**config.mk**
```make
export PLATFORM = asap7
export DESIGN_NAME = apb_mem_completer
export DESIGN_NICKNAME = d
export VERILOG_FILES = /design/src/rtl/apb_mem_completer.sv
export SDC_FILE = /design/constraint.sdc
export NUM_CORES = 2
export LEC_CHECK = 0
export BUFFER_PORTS_ARGS = -buffer_cell BUFx2_ASAP7_75t_R
export CORE_MARGIN = 1
export CORE_UTILIZATION = 58
export CORNER = TC
export DETAILED_ROUTE_END_ITERATION = 8
export PLACE_DENSITY = 0.77
export RECOVER_POWER = 25
export REMOVE_ABC_BUFFERS = 1
export SETUP_SLACK_MARGIN = 5.0
export SYNTH_ARGS = -nofsm -noshare
export SYNTH_HDL_FRONTEND = slang
export SYNTH_SLANG_ARGS = --single-unit
export TNS_END_PERCENT = 1
```
**constraint.sdc**
```tcl
# times in ps, capacitances in fF
create_clock -name clk -period 4930 [get_ports clk]
set_input_delay 0 -clock clk [delete_from_list [all_inputs] [get_ports clk]]
set_output_delay 0 -clock clk [all_outputs]
set_load 0.5 [all_outputs]
```
**src/rtl/apb_mem_completer.sv**
```systemverilog
// APB completer memory with byte strobes, pseudo-random wait states,
// error signalling on bad addresses, and saturating read/write counters.

package apb_pkg;
  localparam int APB_ADDR_WIDTH = 32;
  localparam int APB_DATA_WIDTH = 32;
  localparam int APB_STRB_WIDTH = APB_DATA_WIDTH / 8;

  typedef struct packed {
    logic [APB_ADDR_WIDTH-1:0] addr;
    logic [APB_DATA_WIDTH-1:0] wdata;
    logic                      write;
    logic [APB_STRB_WIDTH-1:0] strb;
    logic [2:0]                prot;
  } apb_req_t;

  typedef struct packed {
    logic [APB_DATA_WIDTH-1:0] rdata;
  } apb_resp_t;
endpackage

module apb_mem_completer
  import apb_pkg::*;
#(
  parameter int                        DEPTH     = 32,
  parameter logic [APB_ADDR_WIDTH-1:0] BASE_ADDR = '0,
  parameter int                        MAX_WAIT  = 7,
  parameter logic [15:0]               SEED      = 16'hACE1
) (
  input  logic        clk,
  input  logic        rst,
  input  apb_req_t    i_apb_s_req,
  input  logic        i_apb_s_psel,
  input  logic        i_apb_s_penable,
  output apb_resp_t   o_apb_s_resp,
  output logic        o_apb_s_pready,
  output logic        o_apb_s_pslverr,
  output logic [31:0] o_rd_count,
  output logic [31:0] o_wr_count
);

  localparam int IDX_W = $clog2(DEPTH);
  localparam logic [APB_ADDR_WIDTH-1:0] WINDOW_BYTES = APB_ADDR_WIDTH'(DEPTH * 4);
  localparam logic [0:0] ST_IDLE = 1'b0;
  localparam logic [0:0] ST_WAIT = 1'b1;

  logic [0:0]                state_q, state_d;
  logic [15:0]               lfsr_q, lfsr_d;
  logic [7:0]                waitCnt_q, waitCnt_d;
  logic [APB_ADDR_WIDTH-1:0] addr_q;
  logic [APB_DATA_WIDTH-1:0] wdata_q;
  logic                      write_q;
  logic [APB_STRB_WIDTH-1:0] strb_q;
  logic [APB_DATA_WIDTH-1:0] mem_q [DEPTH];
  logic [31:0]               rdCount_q, wrCount_q;

  logic                      setupSeen;
  logic [15:0]               lfsrNext;
  logic [7:0]                waitLoad;
  logic [APB_ADDR_WIDTH-1:0] offset;
  logic                      addrOk;
  logic [IDX_W-1:0]          wordIdx;
  logic                      pready;
  logic                      completeOk;
  logic                      unusedProt;

  // prot carries no meaning for this memory
  assign unusedProt = ^i_apb_s_req.prot;

  assign setupSeen = (state_q == ST_IDLE) && i_apb_s_psel && !i_apb_s_penable;

  // Galois LFSR, taps 16,14,13,11, shifting towards bit 0
  assign lfsrNext = {1'b0, lfsr_q[15:1]} ^ (lfsr_q[0] ? 16'hB400 : 16'h0000);
  assign waitLoad = 8'(32'(lfsr_q[7:0]) % 32'(MAX_WAIT + 1));

  // Window decode uses full-width subtraction; addresses below BASE_ADDR are rejected explicitly
  assign offset  = addr_q - BASE_ADDR;
  assign addrOk  = (addr_q >= BASE_ADDR) && (offset < WINDOW_BYTES) && (addr_q[1:0] == 2'b00);
  assign wordIdx = offset[2 +: IDX_W];

  assign pready     = (state_q == ST_WAIT) && (waitCnt_q == 8'd0) && i_apb_s_psel && i_apb_s_penable;
  assign completeOk = pready && addrOk;

  assign o_apb_s_pready    = pready;
  assign o_apb_s_pslverr   = pready && !addrOk;
  assign o_apb_s_resp.rdata = (completeOk && !write_q) ? mem_q[wordIdx] : '0;
  assign o_rd_count        = rdCount_q;
  assign o_wr_count        = wrCount_q;

  // Next-state logic: accept setup in IDLE, count down wait states, abort on dropped psel
  always_comb begin
    state_d   = state_q;
    waitCnt_d = waitCnt_q;
    lfsr_d    = lfsr_q;
    if (state_q == ST_IDLE) begin
      if (setupSeen) begin
        state_d   = ST_WAIT;
        waitCnt_d = waitLoad;
        lfsr_d    = lfsrNext;
      end
    end else begin
      if (!i_apb_s_psel) begin
        state_d = ST_IDLE;
      end else if (waitCnt_q != 8'd0) begin
        waitCnt_d = waitCnt_q - 8'd1;
      end else if (i_apb_s_penable) begin
        state_d = ST_IDLE;
      end
    end
  end

  // FSM, wait counter and LFSR registers
  always_ff @(posedge clk or posedge rst) begin
    if (rst) begin
      state_q   <= ST_IDLE;
      waitCnt_q <= 8'd0;
      lfsr_q    <= SEED;
    end else begin
      state_q   <= state_d;
      waitCnt_q <= waitCnt_d;
      lfsr_q    <= lfsr_d;
    end
  end

  // Request fields are captured once at setup and held for the whole transfer
  always_ff @(posedge clk or posedge rst) begin
    if (rst) begin
      addr_q  <= '0;
      wdata_q <= '0;
      write_q <= 1'b0;
      strb_q  <= '0;
    end else if (setupSeen) begin
      addr_q  <= i_apb_s_req.addr;
      wdata_q <= i_apb_s_req.wdata;
      write_q <= i_apb_s_req.write;
      strb_q  <= i_apb_s_req.strb;
    end
  end

  // Storage array: byte lanes written only on a successful write completion
  always_ff @(posedge clk or posedge rst) begin
    if (rst) begin
      for (int w = 0; w < DEPTH; w++) begin
        mem_q[w] <= '0;
      end
    end else if (completeOk && write_q) begin
      for (int b = 0; b < APB_STRB_WIDTH; b++) begin
        if (strb_q[b]) begin
          mem_q[wordIdx][8*b +: 8] <= wdata_q[8*b +: 8];
        end
      end
    end
  end

  // Saturating counters of successful reads and writes
  always_ff @(posedge clk or posedge rst) begin
    if (rst) begin
      rdCount_q <= '0;
      wrCount_q <= '0;
    end else if (completeOk) begin
      if (write_q && (wrCount_q != 32'hFFFF_FFFF)) begin
        wrCount_q <= wrCount_q + 32'd1;
      end
      if (!write_q && (rdCount_q != 32'hFFFF_FFFF)) begin
        rdCount_q <= rdCount_q + 32'd1;
      end
    end
  end

endmodule

```
**asap7_excerpts/config.mk**
```make
# Excerpt of asap7/config.mk
# A value set with ?= is a default, which the design's own settings replace.
export DONT_USE_CELLS          = *x1p*_ASAP7* *xp*_ASAP7*
export DONT_USE_CELLS          += SDF* ICG*
export MIN_ROUTING_LAYER       ?= M2
export MIN_CLK_ROUTING_LAYER   ?= M4
export MAX_ROUTING_LAYER       ?= M7
```
**asap7_excerpts/tech.lef**
```lef
# Excerpt of asap7/lef/asap7_tech_1x_201209.lef
LAYER M2
  TYPE ROUTING ;
  DIRECTION HORIZONTAL ;
  WIDTH 0.018 ;
  PITCH 0.045 0.036 ;
END M2
LAYER M3
  TYPE ROUTING ;
  DIRECTION VERTICAL ;
  PITCH 0.036 ;
  WIDTH 0.018 ;
END M3
LAYER M4
  TYPE ROUTING ;
  DIRECTION HORIZONTAL ;
  PITCH 0.048 ;
  WIDTH 0.024 ;
END M4
LAYER M5
  TYPE ROUTING ;
  DIRECTION VERTICAL ;
  PITCH 0.048 ;
  WIDTH 0.024 ;
END M5
LAYER M6
  TYPE ROUTING ;
  DIRECTION HORIZONTAL ;
  PITCH 0.064 ;
  WIDTH 0.032 ;
END M6
LAYER M7
  TYPE ROUTING ;
  DIRECTION VERTICAL ;
  PITCH 0.064 ;
  WIDTH 0.032 ;
  TYPE ROUTING ;
  DIRECTION VERTICAL ;
END M7
# Excerpt of asap7/lef/asap7sc7p5t_28_R_1x_220121a.lef
SITE asap7sc7p5t
  CLASS CORE ;
  SIZE 0.054 BY 0.270 ;
END asap7sc7p5t
```
**asap7_excerpts/setRC.tcl**
```tcl
# Excerpt of asap7/setRC.tcl
# kohm/um and fF/um, for estimates until the routed wires are extracted.
set_layer_rc -layer M2 -resistance 4.62311E-02 -capacitance 1.84542E-01
set_layer_rc -layer M3 -resistance 3.63251E-02 -capacitance 1.53955E-01
set_layer_rc -layer M4 -resistance 2.03083E-02 -capacitance 1.89434E-01
set_layer_rc -layer M5 -resistance 1.93005E-02 -capacitance 1.71593E-01
set_layer_rc -layer M6 -resistance 1.18619E-02 -capacitance 1.76146E-01
set_layer_rc -layer M7 -resistance 1.25311E-02 -capacitance 1.47030E-01
set_wire_rc -signal -resistance 3.23151E-02 -capacitance 1.73323E-01
set_wire_rc -clock -resistance 5.13971E-02 -capacitance 1.44549E-01
```
**asap7_excerpts/cells.lib**
```liberty
/* Excerpt of the cell library that the flow read, with its values unchanged. It holds, for a
   selection of cell families, the type with the most total area after synthesis. Some cells of the
   worst setup path after synthesis are included. Delay tables are given for some arcs of that path,
   cut to the rows and columns near its slews and loads. Of an arc's conditions, only those that set
   its delay on the path are kept. Units and nominal conditions, the same in each file, are given
   once. Other cells, attributes and tables are omitted. */
/* asap7/lib/NLDM/asap7sc7p5t_AO_RVT_TT_nldm_211120.lib.gz */
library (asap7sc7p5t_AO_RVT_TT_nldm_211120) {
  delay_model : table_lookup;
  capacitive_load_unit (1,ff);
  leakage_power_unit : "1pW";
  time_unit : "1ps";
  voltage_unit : "1V";
  nom_temperature : 25;
  nom_voltage : 0.7;
  operating_conditions (PVT_0P7V_25C) {
    process : 1;
    temperature : 25;
    voltage : 0.7;
  }
  cell (AOI21x1_ASAP7_75t_R) {
    area : 0.11664;
    leakage_power () {
      value : 126.959;
    }
    pin (Y) {
      direction : output;
      function : "(!A1 * !B) + (!A2 * !B)";
    }
    pin (A1) {
      direction : input;
      capacitance : 1.11252;
    }
    pin (A2) {
      direction : input;
      capacitance : 0.963289;
    }
    pin (B) {
      direction : input;
      capacitance : 1.13437;
    }
  }
}
/* asap7/lib/NLDM/asap7sc7p5t_INVBUF_RVT_TT_nldm_220122.lib.gz */
library (asap7sc7p5t_INVBUF_RVT_TT_nldm_211120) {
  lu_table_template (delay_template_7x7_x1) {
    variable_1 : input_net_transition;
    variable_2 : total_output_net_capacitance;
  }
  cell (BUFx6f_ASAP7_75t_R) {
    area : 0.1458;
    pin (Y) {
      direction : output;
      function : "A";
      timing () {
        related_pin : "A";
        timing_sense : positive_unate;
        timing_type : combinational;
        cell_fall (delay_template_7x7_x1) {
          index_1 ("10, 20, 40");
          index_2 ("2.88, 5.76");
          values ( \
            "17.6858, 19.9362", \
            "21.2604, 23.4789", \
            "27.2737, 29.6023" \
          );
        }
      }
    }
    pin (A) {
      direction : input;
      capacitance : 1.20287;
    }
  }
}
/* asap7/lib/NLDM/asap7sc7p5t_SEQ_RVT_TT_nldm_220123.lib */
library (asap7sc7p5t_SEQ_RVT_TT_nldm_220123) {
  lu_table_template (delay_template_7x7) {
    variable_1 : input_net_transition;
    variable_2 : total_output_net_capacitance;
  }
  cell (DFFASRHQNx1_ASAP7_75t_R) {
    area : 0.37908;
    leakage_power () {
      value : 288.555;
    }
    pin (QN) {
      direction : output;
      function : "IQN";
      timing () {
        related_pin : "CLK";
        timing_sense : non_unate;
        timing_type : rising_edge;
        cell_fall (delay_template_7x7) {
          index_1 ("5, 10, 20");
          index_2 ("2.88, 5.76");
          values ( \
            "67.2161, 80.6453", \
            "68.9454, 82.3745", \
            "72.3062, 85.7377" \
          );
        }
      }
    }
    pin (CLK) {
      direction : input;
      capacitance : 0.462899;
    }
    pin (D) {
      direction : input;
      capacitance : 0.561679;
    }
    pin (RESETN) {
      direction : input;
      capacitance : 0.73979;
    }
    pin (SETN) {
      direction : input;
      capacitance : 1.07945;
    }
    ff (IQN,IQNN) {
      clear : "!SETN";
      clocked_on : "CLK";
      next_state : "!D";
      preset : "!RESETN";
    }
  }
}
/* asap7/lib/NLDM/asap7sc7p5t_SIMPLE_RVT_TT_nldm_211120.lib.gz */
library (asap7sc7p5t_SIMPLE_RVT_TT_nldm_211120) {
  lu_table_template (delay_template_7x7_x1) {
    variable_1 : input_net_transition;
    variable_2 : total_output_net_capacitance;
  }
  cell (AND2x2_ASAP7_75t_R) {
    area : 0.08748;
    leakage_power () {
      value : 149.786;
    }
    pin (Y) {
      direction : output;
      function : "(A * B)";
    }
    pin (A) {
      direction : input;
      capacitance : 0.483326;
    }
    pin (B) {
      direction : input;
      capacitance : 0.526322;
    }
  }
  cell (OR5x1_ASAP7_75t_R) {
    area : 0.11664;
    pin (Y) {
      direction : output;
      function : "(A) + (B) + (C) + (D) + (E)";
      timing () {
        related_pin : "E";
        timing_sense : positive_unate;
        timing_type : combinational;
        cell_fall (delay_template_7x7_x1) {
          index_1 ("10, 20");
          index_2 ("1.44, 2.88, 5.76");
          values ( \
            "51.051, 58.3369, 70.1981", \
            "52.9409, 60.2208, 72.0801" \
          );
        }
      }
    }
    pin (A) {
      direction : input;
      capacitance : 0.516661;
    }
    pin (B) {
      direction : input;
      capacitance : 0.469667;
    }
    pin (C) {
      direction : input;
      capacitance : 0.468006;
    }
    pin (D) {
      direction : input;
      capacitance : 0.468636;
    }
    pin (E) {
      direction : input;
      capacitance : 0.505944;
    }
  }
  cell (XNOR2x1_ASAP7_75t_R) {
    area : 0.17496;
    pin (Y) {
      direction : output;
      function : "(A * B) + (!A * !B)";
      timing () {
        related_pin : "B";
        timing_sense : negative_unate;
        timing_type : combinational;
        when : "!A";
        cell_rise (delay_template_7x7_x1) {
          index_1 ("10, 20, 40");
          index_2 ("0.72, 1.44");
          values ( \
            "11.5028, 14.4283", \
            "13.9732, 17.0987", \
            "17.5456, 21.2578" \
          );
        }
      }
    }
    pin (A) {
      direction : input;
      capacitance : 1.51956;
    }
    pin (B) {
      direction : input;
      capacitance : 1.51635;
    }
  }
}
```
Cells and area after synthesis, for the excerpt's cell types
{"cell": "DFFASRHQNx1", "count": 1182, "total_area_um2": 448.073}
{"cell": "AOI21x1", "count": 1041, "total_area_um2": 121.422}
{"cell": "AND2x2", "count": 1040, "total_area_um2": 90.979}
{"cell": "OR5x1", "count": 142, "total_area_um2": 16.563}
{"cell": "XNOR2x1", "count": 8, "total_area_um2": 1.400}
{"cell": "BUFx6f", "count": 8, "total_area_um2": 1.166}
{"cell": "other types (27)", "count": 2901, "total_area_um2": 252.147}
{"cell": "all cells", "count": 6322, "total_area_um2": 931.749}

Slew, load and delay along the worst setup path after synthesis
Ideal clock, no wire load.
{"block": "synth_path_start", "path_type": "reg2reg", "launch_clk_at_ps": 0.0}
{"cell": "DFFASRHQNx1", "arc": "CLK to QN", "edges": "rise to fall", "in_slew_ps": 0.0, "fanout": 5, "load_cap_fF": 3.53, "arc_delay_ps": 68.5, "out_arrival_ps": 68.5}
{"cell": "OR4x2", "arc": "B to Y", "edges": "fall to fall", "in_slew_ps": 42.3, "fanout": 6, "load_cap_fF": 3.89, "arc_delay_ps": 58.8, "out_arrival_ps": 127.3}
{"cell": "OR4x1", "arc": "B to Y", "edges": "fall to fall", "in_slew_ps": 26.2, "fanout": 1, "load_cap_fF": 1.20, "arc_delay_ps": 41.7, "out_arrival_ps": 169.0}
{"cell": "BUFx6f", "arc": "A to Y", "edges": "fall to fall", "in_slew_ps": 17.6, "fanout": 9, "load_cap_fF": 5.45, "arc_delay_ps": 22.4, "out_arrival_ps": 191.4}
{"cell": "OR5x1", "arc": "D to Y", "edges": "fall to fall", "in_slew_ps": 11.0, "fanout": 1, "load_cap_fF": 0.63, "arc_delay_ps": 45.5, "out_arrival_ps": 236.9}
{"cell": "BUFx3", "arc": "A to Y", "edges": "fall to fall", "in_slew_ps": 15.5, "fanout": 6, "load_cap_fF": 4.49, "arc_delay_ps": 24.7, "out_arrival_ps": 261.6}
{"cell": "OR5x1", "arc": "E to Y", "edges": "fall to fall", "in_slew_ps": 14.8, "fanout": 1, "load_cap_fF": 1.52, "arc_delay_ps": 52.3, "out_arrival_ps": 313.9}
{"cell": "XNOR2x1", "arc": "B to Y", "edges": "fall to rise", "in_slew_ps": 22.5, "fanout": 1, "load_cap_fF": 0.56, "arc_delay_ps": 13.7, "out_arrival_ps": 327.6}
{"block": "synth_path_end", "arrival_time_ps": 327.6, "required_ps": 4905.8, "slack_ps": 4578.2}

==> key figures <==
Drt
  – Wirelength per Cell: 2.70 um
  – Drt drc: 0
  – Via/cell ratio: 8.01
  – Vias: 66000
  – Total Routed Length: 22.3 mm
  – 1st-iter DRT viols: 2016
  – DRT antenna net count: 0
  – Detailed-router iteration count before antenna repair: 5

Floorplanning
  – Die area: 0.00177 mm^2
  – I/O Pins: 174
  – Num rows: 148
  – Core area: 0.00160 mm^2
  – Initial core utilization: 58.3%
  – DIE WIDTH: 42.1 um
  – Die span in y: 42.1 um

Global routing
  – Number of global-route vias before repair: 57100
  – GRT Total Usage: 14.9%
  – First-pass GRT wire length: 33.2 mm
  – Largest net degree at the start of global routing: 169
  – Congestion Overflow GR: 0

Layout
  – N_diodes: 0
  – Final Cell Area: 0.00104 mm^2
  – Share of cells above drive strength 1: 36.1%
  – Fin cells: 8245
  – NumNets Final: 7903
  – Area Growth Syn to Fin: 11.9%

Placement
  – HPWL after detailed placement: 13.5 mm
  – PortBufs: 170
  – Placed Cells: 7696
  – GPL Wtd Cong: 0.575
  – Dpl cell area: 983 um^2

Clocking
  – CTS tree: built
  – CTS sink cnt: 1182
  – CTS H-tree depth: 3
  – Quantity of gates resized following cts: 0
  – CTS buffer count: 67
  – Post-CTS setup buffer count: 0
  – Root Buffer: BUFx8
  – CTS clock-pin slew for the worst setup and hold paths: 21 ps
  – Clock latency on the worst-skew pair: 107 ps
  – Deepest clock path buffer count: 3

Run status
  – Status: finished with violations
  – Violated checks: capacitance limit, slew limit

Worst setup path
  – Worst path required time: 5054 ps
  – Peak fanout along the critical path: 150
  – Worst setup SP type: primary input
  – WP data arrival: 1007 ps
  – Critical Path End Type: asynchronous set/reset pin
  – Worst setup path category: in -> async

Synth
  – Netlist area before placement: 932 um^2
  – Synth cell types: 33
  – Syn Inst Count: 6322
  – Part of the Yosys area used for sequential elements: 48.1%
  – Syn_area_per_cell: 0.147 um^2
  – Flops & latches, synth: 1182
  – Yosys warns: 1

Timing
  – RSZ-0062 raised after global routing: no
  – Slew Viols, Final: 629
  – Total negative slack: 0 ps
  – Slew Limit Headroom: -140%
  – Final setup vio count: 0
  – Period minus WS final: 883 ps
  – Final worst path period share: 17.9%
  – Final Hold Fails: 0
  – Worst Skew: 11.8 ps
  – Max Freq: 1130 MHz
  – Slew at the pin with the worst max-slew slack: 770 ps

Pwr
  – Leak Pwr: 862 nW
  – PwrDens: 595 mW/mm^2
  – Worst vdd ir: 318 uV

Worst hold path
  – HP Class: in -> reg

Run
  – Max cap viols: 3
what timing repair did:
item	in CTS	in global routing
hold buffers	430	0
setup endpoints to repair	0	0
hold endpoints to repair	252	0
cells in the mapped netlist, drive strengths merged:
| cell | count | area [um^2] |
|---|---|---|
| DFFASRHQN | 1182 | 448 |
| AOI21 | 1041 | 121 |
| AND2 | 1040 | 91.0 |
| NAND2 | 619 | 54.2 |
| INV | 585 | 25.6 |
| OA211 | 512 | 59.7 |
| BUF | 439 | 32.8 |
| OA21 | 366 | 37.4 |
| OR5 | 142 | 16.6 |
| NOR2 | 139 | 15.7 |
| OR4 | 102 | 10.4 |
| XNOR2 | 51 | 8.30 |
| OR3 | 34 | 2.97 |
| AND3 | 24 | 2.10 |
| OAI21 | 14 | 1.63 |
| AND5 | 6 | 0.700 |
| OR2 | 5 | 0.437 |
| AND4 | 4 | 0.408 |
| AO21 | 4 | 0.350 |
| NAND3 | 3 | 0.481 |
| XOR2 | 3 | 0.481 |
| AO211 | 1 | 0.233 |
| AOI211 | 1 | 0.175 |
| AOI221 | 1 | 0.204 |
| NOR3 | 1 | 0.160 |
| OA22 | 1 | 0.146 |
| OAI22 | 1 | 0.146 |
| TIEHI | 1 | 0.0437 |
routing by layer:
metal / track usage [%] / wire length, um / vias up / part of all wire (%)
M1: - / - / 23000 / -
M2: 36.2 / 7150 / 37300 / 32
M3: 31.1 / 11300 / 5373 / 51
M4: 3.94 / 3400 / 345 / 15
M5: 1.92 / 412 / 17 / 1.8
M6: 0 / 37 / 8 / 0.17
M7: 0.100 / 22 / - / 0.099
layout make-up:
type / count / area [um^2]
Multi-Input combinational cell: 4115 / 425
Clock inverter: 7 / 0.671
Inverter: 585 / 25.7
Clock buffer: 109 / 26.8
Timing Repair Buffer: 694 / 53.5
Fill cell: 7971 / 557
Tie cell: 1182 / 51.7
Tap cell: 371 / 10.8
Sequential cell: 1182 / 448
cells by family (layout without fill, tap and decap cells):
kind of cell	Yosys count	count (layout)	synth area share, %
simple gates	2119	2119	20.9
other cells	1	1182	0.00469
flops	1182	1182	48.1
compound gates	1942	1942	23.8
buf+inv	1024	1395	6.27
xor+xnor	54	54	0.942
power by group:
group / internal, mW / total [mW] / switching [mW]
clock: 0.113 / 0.212 / 0.0987
sequential: 0.249 / 0.255 / 0.00551
combinational: 0.0548 / 0.153 / 0.0978
total: 0.417 / 0.620 / 0.202
registers in the layout (all words and copies together) (netlist names):
name / cells
lfsr_q: 16
o_rd_count: 32
mem_q: 1024
waitCnt_q: 8
state_q: 1
strb_q: 4
write_q: 1
wdata_q: 32
addr_q: 32
o_wr_count: 32
cells in the final DEF (no fill, tap or decap), drive strengths merged, types with 3 or more instances in the layout:
cell       Yosys  final
AND2        1040   1040
AO21           4      4
XNOR2         51     51
OR5          142    142
OR2            5      5
XOR2           3      3
AND5           6      6
AND4           4      4
NAND2        619    619
DFFASRHQN   1182   1182
TIEHI          1   1182
OA21         366    366
OAI21         14     14
OR4          102    102
AOI21       1041   1041
INV          585    592
BUF          439    803
NOR2         139    139
NAND3          3      3
OA211        512    512
OR3           34     34
AND3          24     24
worst paths after layout:
| path | cells after the start | slack, ps | to | from |
|---|---|---|---|---|
| max | 11 | 4047 | mem_q[498] | rst |
| min | 7 | 8 | wdata_q[20] | i_apb_s_req[28] |
| max reg2reg | 7 | 4281 | wdata_q[2] | state_q |
| min reg2reg | 1 | 57 | lfsr_q[8] | lfsr_q[8] |
| max in group clk | 7 | 4181 | o_apb_s_resp[29] | addr_q[3] |
| min in group asynchronous | 8 | 28 | o_wr_count[20] | rst |
stage by stage:
step,total power [mW],setup slack [ps],hold slack [ps],util (%)
4_1_cts,0.617,4265,0.000486,65.2
5_1_grt,0.633,3994,2.17,65.2
6_report,0.620,4047,8.07,65.2
2_1_floorplan,0.406,120,-3.60,-
3_3_place_gp,0.402,4340,19.3,61.5
3_5_place_dp,0.403,4335,20.0,61.5
critical path, cell delays in order:
cell	delay, ps
BUFx2	15
BUFx2	17
BUFx2	17
BUFx2	17
BUFx2	17
BUFx2	21
INVx4	7
BUFx2	250
BUFx2	188
BUFx2	195
BUFx3	118
Note: power is estimated with default switching activity, not from simulation.
